==> src/rtl/pc_sequencer.sv <==
// pc_sequencer: fetch-stage controller that owns the program counter.
// Picks the next PC (trap vector > execute redirect > PC+4). Runs the
// instruction-memory req/ack handshake and hands (pc, instr) pairs to decode
// through a one-entry output register that honours stall backpressure.
// Build option: define PC_MISALIGN_TRAP_EN to turn misaligned redirects into
// traps and to expose the one-cycle `misaligned` pulse output.
module pc_sequencer #(
    parameter int unsigned     XLEN         = 32,
    parameter logic [XLEN-1:0] RESET_VECTOR = '0,
    parameter logic [XLEN-1:0] TRAP_VECTOR  = XLEN'(32'h0000_0100)
) (
    input  logic            clk,
    input  logic            reset,
    input  logic            stall,
    input  logic            redirect_valid,
    input  logic [XLEN-1:0] redirect_addr,
    input  logic            trap_valid,
    output logic            imem_req,
    output logic [XLEN-1:0] imem_addr,
    input  logic            imem_ack,
    input  logic [31:0]     imem_rdata,
    output logic            fetch_valid,
    output logic [XLEN-1:0] fetch_pc,
    output logic [31:0]     fetch_instr
`ifdef PC_MISALIGN_TRAP_EN
    ,
    output logic            misaligned
`endif
);

    // IDLE: out of reset, no request yet.
    // FETCH: normal fetching from pc.
    // FLUSH: waiting out a stale request whose data will be dropped.
    typedef enum logic [1:0] {
        ST_IDLE,
        ST_FETCH,
        ST_FLUSH
    } state_t;

    state_t          state_q, state_d;
    logic [XLEN-1:0] pc_q, pc_d;
    logic [XLEN-1:0] pending_q, pending_d;
    logic            fetch_valid_d;
    logic [XLEN-1:0] fetch_pc_d;
    logic [31:0]     fetch_instr_d;

    logic            jump;
    logic [XLEN-1:0] target;

    assign jump = trap_valid || redirect_valid;

`ifdef PC_MISALIGN_TRAP_EN
    logic mis_evt;
    logic misaligned_d;

    // A redirect to a non-word-aligned address is treated exactly like a trap.
    assign mis_evt = redirect_valid && !trap_valid && (redirect_addr[1:0] != 2'b00);
    assign target  = (trap_valid || mis_evt) ? TRAP_VECTOR : redirect_addr;
    // IDLE ignores redirects, so no pulse there either.
    assign misaligned_d = (state_q != ST_IDLE) && mis_evt;
`else
    // The low address bits are dropped, so a redirect always lands on a word.
    logic unused_addr_bits;
    assign unused_addr_bits = |redirect_addr[1:0];
    assign target = trap_valid ? TRAP_VECTOR : {redirect_addr[XLEN-1:2], 2'b00};
`endif

    // Next-state, next-PC, output-register and memory-request logic.
    always_comb begin
        // NOTE: every signal driven here gets a default first, so no path can infer a latch.
        state_d       = state_q;
        pc_d          = pc_q;
        pending_d     = pending_q;
        fetch_valid_d = fetch_valid;
        fetch_pc_d    = fetch_pc;
        fetch_instr_d = fetch_instr;
        imem_req      = 1'b0;
        imem_addr     = '0;

        case (state_q)
            ST_IDLE: begin
                state_d = ST_FETCH;
            end

            ST_FETCH: begin
                // Only request when the output register has room after this edge.
                imem_req  = !fetch_valid || !stall;
                imem_addr = pc_q;
                if (jump) begin
                    pc_d          = target;
                    fetch_valid_d = 1'b0;
                    if (imem_req && !imem_ack) begin
                        // Keep presenting the old address until the memory answers it.
                        pending_d = pc_q;
                        state_d   = ST_FLUSH;
                    end
                end else begin
                    if (fetch_valid && !stall) begin
                        fetch_valid_d = 1'b0;
                    end
                    if (imem_req && imem_ack) begin
                        fetch_valid_d = 1'b1;
                        fetch_pc_d    = pc_q;
                        fetch_instr_d = imem_rdata;
                        pc_d          = pc_q + XLEN'(4);
                    end
                end
            end

            ST_FLUSH: begin
                imem_req  = 1'b1;
                imem_addr = pending_q;
                if (jump) begin
                    pc_d          = target;
                    fetch_valid_d = 1'b0;
                end else if (fetch_valid && !stall) begin
                    fetch_valid_d = 1'b0;
                end
                // The acked data belongs to the abandoned path and is dropped.
                if (imem_ack) begin
                    state_d = ST_FETCH;
                end
            end

            default: begin
                state_d = ST_IDLE;
            end
        endcase
    end

    // State, PC and output registers; reset abandons any outstanding request.
    always_ff @(posedge clk or posedge reset) begin
        if (reset) begin
            state_q     <= ST_IDLE;
            pc_q        <= RESET_VECTOR;
            pending_q   <= '0;
            fetch_valid <= 1'b0;
            fetch_pc    <= '0;
            fetch_instr <= '0;
        end else begin
            // NOTE: sequential state uses non-blocking assignments so every register samples pre-edge values.
            state_q     <= state_d;
            pc_q        <= pc_d;
            pending_q   <= pending_d;
            fetch_valid <= fetch_valid_d;
            fetch_pc    <= fetch_pc_d;
            fetch_instr <= fetch_instr_d;
        end
    end

`ifdef PC_MISALIGN_TRAP_EN
    // One-cycle flag following a misaligned redirect.
    always_ff @(posedge clk or posedge reset) begin
        if (reset) begin
            misaligned <= 1'b0;
        end else begin
            misaligned <= misaligned_d;
        end
    end
`endif

endmodule

==> config.mk <==
export PLATFORM = asap7
export DESIGN_NAME = pc_sequencer
export DESIGN_NICKNAME = d
export VERILOG_FILES = /design/src/rtl/pc_sequencer.sv
export SDC_FILE = /design/constraint.sdc
export NUM_CORES = 1
export LEC_CHECK = 0
export BUFFER_PORTS_ARGS = -buffer_cell BUFx2_ASAP7_75t_R
export CAP_MARGIN = 20
export CORE_MARGIN = 0.5
export CORE_UTILIZATION = 51
export CORNER = BC
export CTS_BUF_LIST = BUFx2_ASAP7_75t_R BUFx4_ASAP7_75t_R BUFx8_ASAP7_75t_R
export DETAILED_ROUTE_END_ITERATION = 6
export PLACE_DENSITY = 0.76
export REMOVE_ABC_BUFFERS = 1
export SYNTH_ARGS = -nofsm -noshare
export SYNTH_HDL_FRONTEND = slang
export SYNTH_SLANG_ARGS = --single-unit
==> constraint.sdc <==
# times in ps, capacitances in fF
create_clock -name clk -period 250 [get_ports clk]
set_input_delay 12.5 -clock clk [delete_from_list [all_inputs] [get_ports clk]]
set_output_delay 12.5 -clock clk [all_outputs]
set_load 1 [all_outputs]
==> impl_results.md, run 1 <==
* Status: completed
* Routed WL at 2430 um
* Largest area contributor in the synthesized netlist: DFFASRHQNx1
* Largest cells by area after synthesis: DFFASRHQNx1, OA21x2, AO21x1
* Worst Setup Start Kind: register
* CP max FO at 32
* Antenna diode count at 0
* Switch share at 0.370
* DR iter-0 viols at 198
* Worst VDD drop at 0.0123 V
* Core area at 190 um2
* Endpoints failing hold at 0
* Part of the Yosys area used for sequential elements at 0.481
* Comb pwr share at 0.512
* Synth top area share at 0.481
* Arrival time worst endpoint at 224 ps
* Global-route wire length before repair at 3890 um
* Min-Delay Path Class: input pin to register
* Post-route clock period utilization at 0.946
* Die area at 222 um2
* Unrepaired setup endpoints after global routing: false
* Post-detailed-route wirelength per cell at 1.94 um
* Gr busiest metal: M2
* Clock sink count at 125
* Routability congestion estimate at 0.549
* Number of library cell types mapped by synthesis at 39
* Cell Pwr Density at 34900 nW/um2
* Setup WS pre-CTS at 30.3 ps
* Vias in the first global route at 7989
* Largest net degree at the start of global routing at 60
* Final core occ at 0.702
* Final worst setup slack at 13.4 ps
* M4 usage at 0.0385
* CTS Buf Count at 17
* FP Rows at 51
* DR vias at 8679
* Starting Density at 0.518
* Die Span Y at 14.9 um
* Buffers on Ports at 161
* I/O pin total at 168
* Max cap viols at 0
* DR DRC count at 0
* Total of warnings raised by yosys at 1
* Post-Synthesis Cells at 692
* Final ANT Viol Nets at 0
* Slew margin rel. at 0.621
* Fin crit period at 237 ps
* M2 usage at 0.329
* Synth Area per Inst at 0.142 um2
* Ys async rst share at 1.00
* Worst Tran Pin Value at 121 ps
* Max H-tree Level at 4
* Main synth FF type: DFFASRHQNx1
* Horiz. Die Dim at 14.9 um
* Post-Syn Area at 98.6 um2
* Required time of the critical path at 238 ps
* Setup CP Type: register to output port
* Yosys reg bits at 125
* Pint at 2.94 mW
* Layout net count at 1207
* Crit end category: output port
* Via density at 6.94
* Layout Skew at 3.84 ps
* Grt M3 use at 0.262
* Overall power at 4.66 mW
* Clock share of power at 0.145
* Net Sw Power at 1.72 mW
* Layout area overhead at 35.5%
* CTS tree: done
* Max Transition Viols Final at 0
* Sequential Power Share at 0.343
* Skew-Pair Late Insertion Delay at 58 ps
* Gr usage total at 0.134
* CTS Root Cell: BUFx4
* Largest buffer count on any clock path at 2
* Layout cell share with drive strength beyond 1 at 0.456
* Post-DP HPWL at 1570 um
* P_leak at 62.0 nW
* Final setup fails at 0
* Total gr overflow at 0
* Clock slew seen by the registers of the worst setup and hold paths at 13 ps
* Initial DRT Pass Iterations at 4
* Max Freq at 4230 MHz
==> per-stage QoR <==
step                hold WS (ps)  setup TNS [ps]  cells  instance area (um2)
detailed placement          28.9               0   1053                  117
finish                      3.58               0   1251                  134
CTS                        0.237               0   1248                  133
global placement            28.9               0   1053                  117
global route               0.400               0   1251                  134
floorplan                   7.80           -2733    765                  100
==> routing by layer <==
metal | part of all wire | wire length (um)
M2 | 0.36 | 872
M3 | 0.49 | 1180
M4 | 0.13 | 327
M5 | 0.020 | 49
M6 | 0 | 0
M7 | 0 | 0
==> cell type report <==
class                           instances  area, um2
Sequential cell                       125       47.4
Tie cell                              129       5.64
Timing Repair Buffer                  353       26.4
Inverter                              103       4.55
Multi-Input combinational cell        408       42.4
Clock inverter                         11      0.802
Clock buffer                           20       3.43
Tap cell                              102       2.97
Fill cell                             965       56.8
==> cell usage after synthesis (4+ instances only) <==
cell	instances
BUFx3	7
AO32x1	25
OR3x1	10
AO21x1	92
OR4x1	15
AND2x2	14
OR5x1	4
INVx1	102
OAI21x1	7
OA21x2	100
DFFASRHQNx1	125
OAI22x1	32
AO22x1	10
AND3x1	10
NOR2x1	12
AOI21x1	6
BUFx2	45
NAND2x1	37
OR2x2	8
==> placed cells by master, fill, tap and decap left out, types with 22 or more instances in the layout <==
cell type,instances
AO32x1,25
DFFASRHQNx1,125
OAI22x1,32
OA21x2,100
INVx1,101
BUFx2,326
NAND2x1,37
TIEHIx1,125
BUFx3,22
AO21x1,92
==> repair_timing <==
item	4_1_cts	5_1_grt
hold buffers	164	1
endpoints found under the setup margin	30	31
gates resized for setup	2	1
endpoints found under the hold margin	101	1
setup buffers	0	2
gates cloned	0	0
==> sequential cells by signal, indices dropped and copies added (netlist names) <==
signal       flops
fetch_pc        30
fetch_valid      1
pending_q       30
fetch_instr     32
state_q          2
pc_q            30
==> power by group through the flow <==
stage	clock network, mW	logic, mW	registers [mW]
2_1_floorplan	0	1.57	1.62
3_3_place_gp	0	2.17	1.61
3_5_place_dp	0	2.18	1.61
4_1_cts	0.681	2.36	1.60
5_1_grt	0.705	2.49	1.62
6_report	0.676	2.39	1.60
==> path summary, 6_finish.rpt <==
path	cells past startpoint	start	endpoint	slack, ps
worst max-delay path	5	state_q[0]$_DFFE_PP0P_	imem_addr[15]	13
worst min-delay path	5	redirect_addr[5]	pc_q[5]$_DFFE_PP0P_	4
worst max register to register	6	pc_q[2]$_DFFE_PP0P_	pc_q[21]$_DFFE_PP0P_	16
worst min register to register	1	pending_q[26]$_DFFE_PP0P_	pending_q[26]$_DFFE_PP0P_	42
max in group asynchronous	5	reset	fetch_instr[26]$_DFFE_PP0P_	198
min in group asynchronous	5	reset	pending_q[15]$_DFFE_PP0P_	5
==> critical path: stages, from the launching register on <==
cell	delay, ps
DFFASRHQNx1	50
BUFx3	23
NAND2x1	11
BUFx5	36
OAI22x1	15
BUFx2	18
==> cell families (layout without fill, tap and decap cells) <==
logic type             after synthesis  in the layout  share of synthesized area
AO/OA/AOI/OAI                      284            284                      0.310
XOR/XNOR                             1              1                    0.00163
buffers and inverters              157            487                     0.0883
flip-flops                         125            125                      0.481
other                                2            129                   0.000887
AND/OR/NAND/NOR                    123            123                      0.118
(Power assumes the default switching activity.)
==> run 2: changes to the inputs <==
==> config.mk (replaced) <==
export PLATFORM = asap7
export DESIGN_NAME = pc_sequencer
export DESIGN_NICKNAME = d
export VERILOG_FILES = /design/src/rtl/pc_sequencer.sv
export SDC_FILE = /design/constraint.sdc
export NUM_CORES = 1
export LEC_CHECK = 0
export BUFFER_PORTS_ARGS = -buffer_cell BUFx3_ASAP7_75t_R
export CAP_MARGIN = 20
export CORE_MARGIN = 0.5
export CORE_UTILIZATION = 57
export CORNER = BC
export CTS_BUF_LIST = BUFx2_ASAP7_75t_R BUFx4_ASAP7_75t_R BUFx8_ASAP7_75t_R
export DETAILED_ROUTE_END_ITERATION = 6
export PLACE_DENSITY = 0.89
export REMOVE_ABC_BUFFERS = 1
export SYNTH_ARGS = -nofsm -noshare
export SYNTH_HDL_FRONTEND = slang
export SYNTH_SLANG_ARGS = --single-unit
==> constraint.sdc (replaced) <==
# times in ps, capacitances in fF
create_clock -name clk -period 260 [get_ports clk]
set_input_delay 13 -clock clk [delete_from_list [all_inputs] [get_ports clk]]
set_output_delay 13 -clock clk [all_outputs]
set_load 1 [all_outputs]
==> run 2 against run 1 <==
Clock skew is 0.055 ps higher. Non-clock buffer count is 6 lower. Clock power is 0.6% lower. Largest cell class unchanged. Via count is 0.93% lower. Critical endpoint is now imem_addr[29]. Cell count is 0.88% lower. Register-to-register slack hardly changed. First-iteration DRC count is 31% higher. Combinational power hardly changed. Power is 1.5% lower. Final area is 1.3% higher. Flip-flop and latch count stayed put. Sequential share of layout area is 0.44 points lower.
==> impl_results.md, run 2 (synthesis results as in run 1) <==
* Status: completed (unchanged)
* Setup CP Type: register to output port (unchanged)
* Max cap viols at 0 (unchanged)
* Layout area overhead at 37.2% (was 35.5%)
* Clock sink count at 125 (unchanged)
* Slew margin rel. at 0.609 (was 0.621)
* Commonest non-fill, non-tap cell in the layout: BUFx3 (was BUFx2)
* Min-Delay Path Class: input pin to register (unchanged)
* Core area at 169 um2 (was 190 um2)
* Arrival time worst endpoint at 233 ps (was 224 ps)
* Net Sw Power at 1.67 mW (was 1.72 mW)
* Final setup fails at 0 (unchanged)
* Clock share of power at 0.146 (was 0.145)
* Sequential Power Share at 0.339 (was 0.343)
* Largest net degree at the start of global routing at 64 (was 60)
* CP bufs+invs at 3 (unchanged)
* Design area at 135 um2 (was 134 um2)
* Worst VDD drop at 0.00811 V (was 0.0123 V)
* Largest buffer count on any clock path at 2 (unchanged)
* Horiz. Die Dim at 14.2 um (was 14.9 um)
* Antenna diode count at 0 (unchanged)
* Register name with the most flops: fetch_instr (unchanged)
* Global-route wire length before repair at 3880 um (was 3890 um)
* Setup WS pre-CTS at 20.2 ps (was 30.3 ps)
* Buffers on Ports at 161 (unchanged)
* Routability congestion estimate at 0.586 (was 0.549)
* Gr usage total at 0.152 (was 0.134)
* Crit end category: output port (unchanged)
* Layout cell share with drive strength beyond 1 at 0.454 (was 0.456)
* Pint at 2.92 mW (was 2.94 mW)
* DR DRC count at 0 (unchanged)
* Worst Setup Start Kind: register (unchanged)
* Cell Pwr Density at 33900 nW/um2 (was 34900 nW/um2)
* Post-CTS Resized at 0 (was 2)
* Initial DRT Pass Iterations at 4 (unchanged)
* Max Freq at 4060 MHz
* Required time of the critical path at 247 ps (was 238 ps)
* Die Span Y at 14.2 um (was 14.9 um)
* CTS Root Cell: BUFx4 (unchanged)
* Grt M3 use at 0.320 (was 0.262)
* Final worst setup slack at 13.7 ps (was 13.4 ps)
* DR iter-0 viols at 260 (was 198)
* Critical path's top delay family: buffers and inverters (unchanged)
* Post-route clock period utilization at 0.947
* Layout Skew at 3.90 ps (was 3.84 ps)
* Switch share at 0.363 (was 0.370)
* Slowest library cell on the worst path: DFFASRHQNx1 (unchanged)
* M2 usage at 0.353 (was 0.329)
* CTS Buf Count at 17 (unchanged)
* Max Transition Viols Final at 0 (unchanged)
* Post-placement cell area at 119 um2 (was 117 um2)
* M4 usage at 0.0349 (was 0.0385)
* Gr busiest metal: M2 (unchanged)
* Max H-tree Level at 4 (unchanged)
* Via density at 6.93 (was 6.94)
* Unrepaired setup endpoints after global routing: false (unchanged)
* Comb pwr share at 0.515 (was 0.512)
* Starting Density at 0.582 (was 0.518)
* Max reg flops at 32 (unchanged)
* Endpoints failing hold at 0 (unchanged)
* Post-DP HPWL at 1530 um (was 1570 um)
* Die area at 200 um2 (was 222 um2)
* I/O pin total at 168 (unchanged)
* Fin crit period at 246 ps
* FP Rows at 48 (was 51)
* Vias in the first global route at 7933 (was 7989)
* Routed WL at 2450 um (was 2430 um)
* Skew-Pair Late Insertion Delay at 58 ps (about the same)
* CTS tree: done (unchanged)
* Crit path cell chain: INVx1 -> NAND2x1 -> BUFx3 -> OAI22x1 -> BUFx3 (was BUFx3 -> NAND2x1 -> BUFx5 -> OAI22x1 -> BUFx2)
* Worst Tran Pin Value at 125 ps (was 121 ps)
* Most frequent cells in the layout: BUFx3, BUFx2, DFFASRHQNx1, TIEHIx1, INVx1 (was BUFx2, DFFASRHQNx1, TIEHIx1, INVx1, OA21x2)
* Total gr overflow at 0 (unchanged)
* Fill cells at 769 (was 965)
* Layout net count at 1201 (was 1207)
* Post-detailed-route wirelength per cell at 1.97 um (was 1.94 um)
* P_leak at 65.1 nW (was 62.0 nW)
* Clock slew seen by the registers of the worst setup and hold paths at 13 ps (about the same)
* Most common cell on crit path: BUFx3
* CP max FO at 19 (was 32)
* DR vias at 8598 (was 8679)
* Final ANT Viol Nets at 0 (unchanged)
* Largest stage delay, worst path at 59 ps (was 50 ps)
[run 2: cell count changes in the layout (fill, tap and decap cells not counted), sizes merged]
cell | previous run | this run
BUF | 373 | 369
INV | 114 | 113
[run 2: final timing paths]
kind	from	end	slack (ps)	depth (start not counted)
setup / recovery	state_q[1]$_DFFE_PP0P_	imem_addr[29]	14	5
hold / removal	redirect_addr[4]	pc_q[4]$_DFFE_PP0P_	4	5
setup reg to reg	state_q[1]$_DFFE_PP0P_	pc_q[26]$_DFFE_PP0P_	16	4
hold reg to reg	pending_q[24]$_DFFE_PP0P_	pending_q[24]$_DFFE_PP0P_	42	1
max in group asynchronous	reset	pending_q[9]$_DFFE_PP0P_	181	7
min in group asynchronous	reset	fetch_instr[22]$_DFFE_PP0P_	5	6
[run 2: layer usage]
| metal | wire length [um] | vias up |
|---|---|---|
| M3 | 1260 | 786 |
| M6 | 0 | 0 |
| M5 | 68 | 0 |
| M2 | 772 | 4567 |
| M7 | 0 | - |
| M4 | 349 | 98 |
| M1 | - | 3147 |
[run 2: repair_timing]
action                                 4_1_cts  5_1_grt
setup buffers                                0        0
endpoints found under the hold margin      103        1
hold buffers                               165        1
[run 2: layout make-up]
| cell class | count | area [um2] | area share |
|---|---|---|---|
| Tie cell | 129 | 5.64 | 0.0417 |
| Tap cell | 96 | 2.80 | 0.0207 |
| Inverter | 103 | 4.55 | 0.0336 |
| Sequential cell | 125 | 47.4 | 0.350 |
| Clock buffer | 22 | 3.67 | 0.0272 |
| Multi-Input combinational cell | 408 | 42.4 | 0.314 |
| Clock inverter | 10 | 0.758 | 0.00560 |
| Timing Repair Buffer | 347 | 28.1 | 0.207 |
[run 2: worst register-to-register path: cells and delay by family, from the launching register on]
kind / cells / stage delay, ps
simple gates: 2 / 59
flops: 1 / 59
compound gates: 2 / 121
[run 2: power groups by stage]
stage               Combinational (mW)  Sequential [mW]  Clock (mW)
finish                            2.36             1.55       0.672
global route                      2.46             1.57       0.695
CTS                               2.34             1.55       0.671
detailed placement                2.18             1.56           0
global placement                  2.15             1.55           0
floorplan                         1.51             1.55           0
[run 2: through the flow]
| step | total power, mW | setup TNS, ps | instances | hold slack, ps | util |
|---|---|---|---|---|---|
| final | 4.59 | 0 | 1240 | 3.69 | 0.799 |
| after global routing | 4.72 | 0 | 1240 | 1.87 | 0.799 |
| after CTS | 4.55 | 0 | 1239 | 1.26 | 0.798 |
| after detailed placement | 3.74 | 0 | 1042 | 27.2 | 0.701 |
| after global placement | 3.71 | 0 | 1042 | 26.9 | 0.701 |
| after floorplan | 3.07 | -1865 | 765 | 8.30 | - |
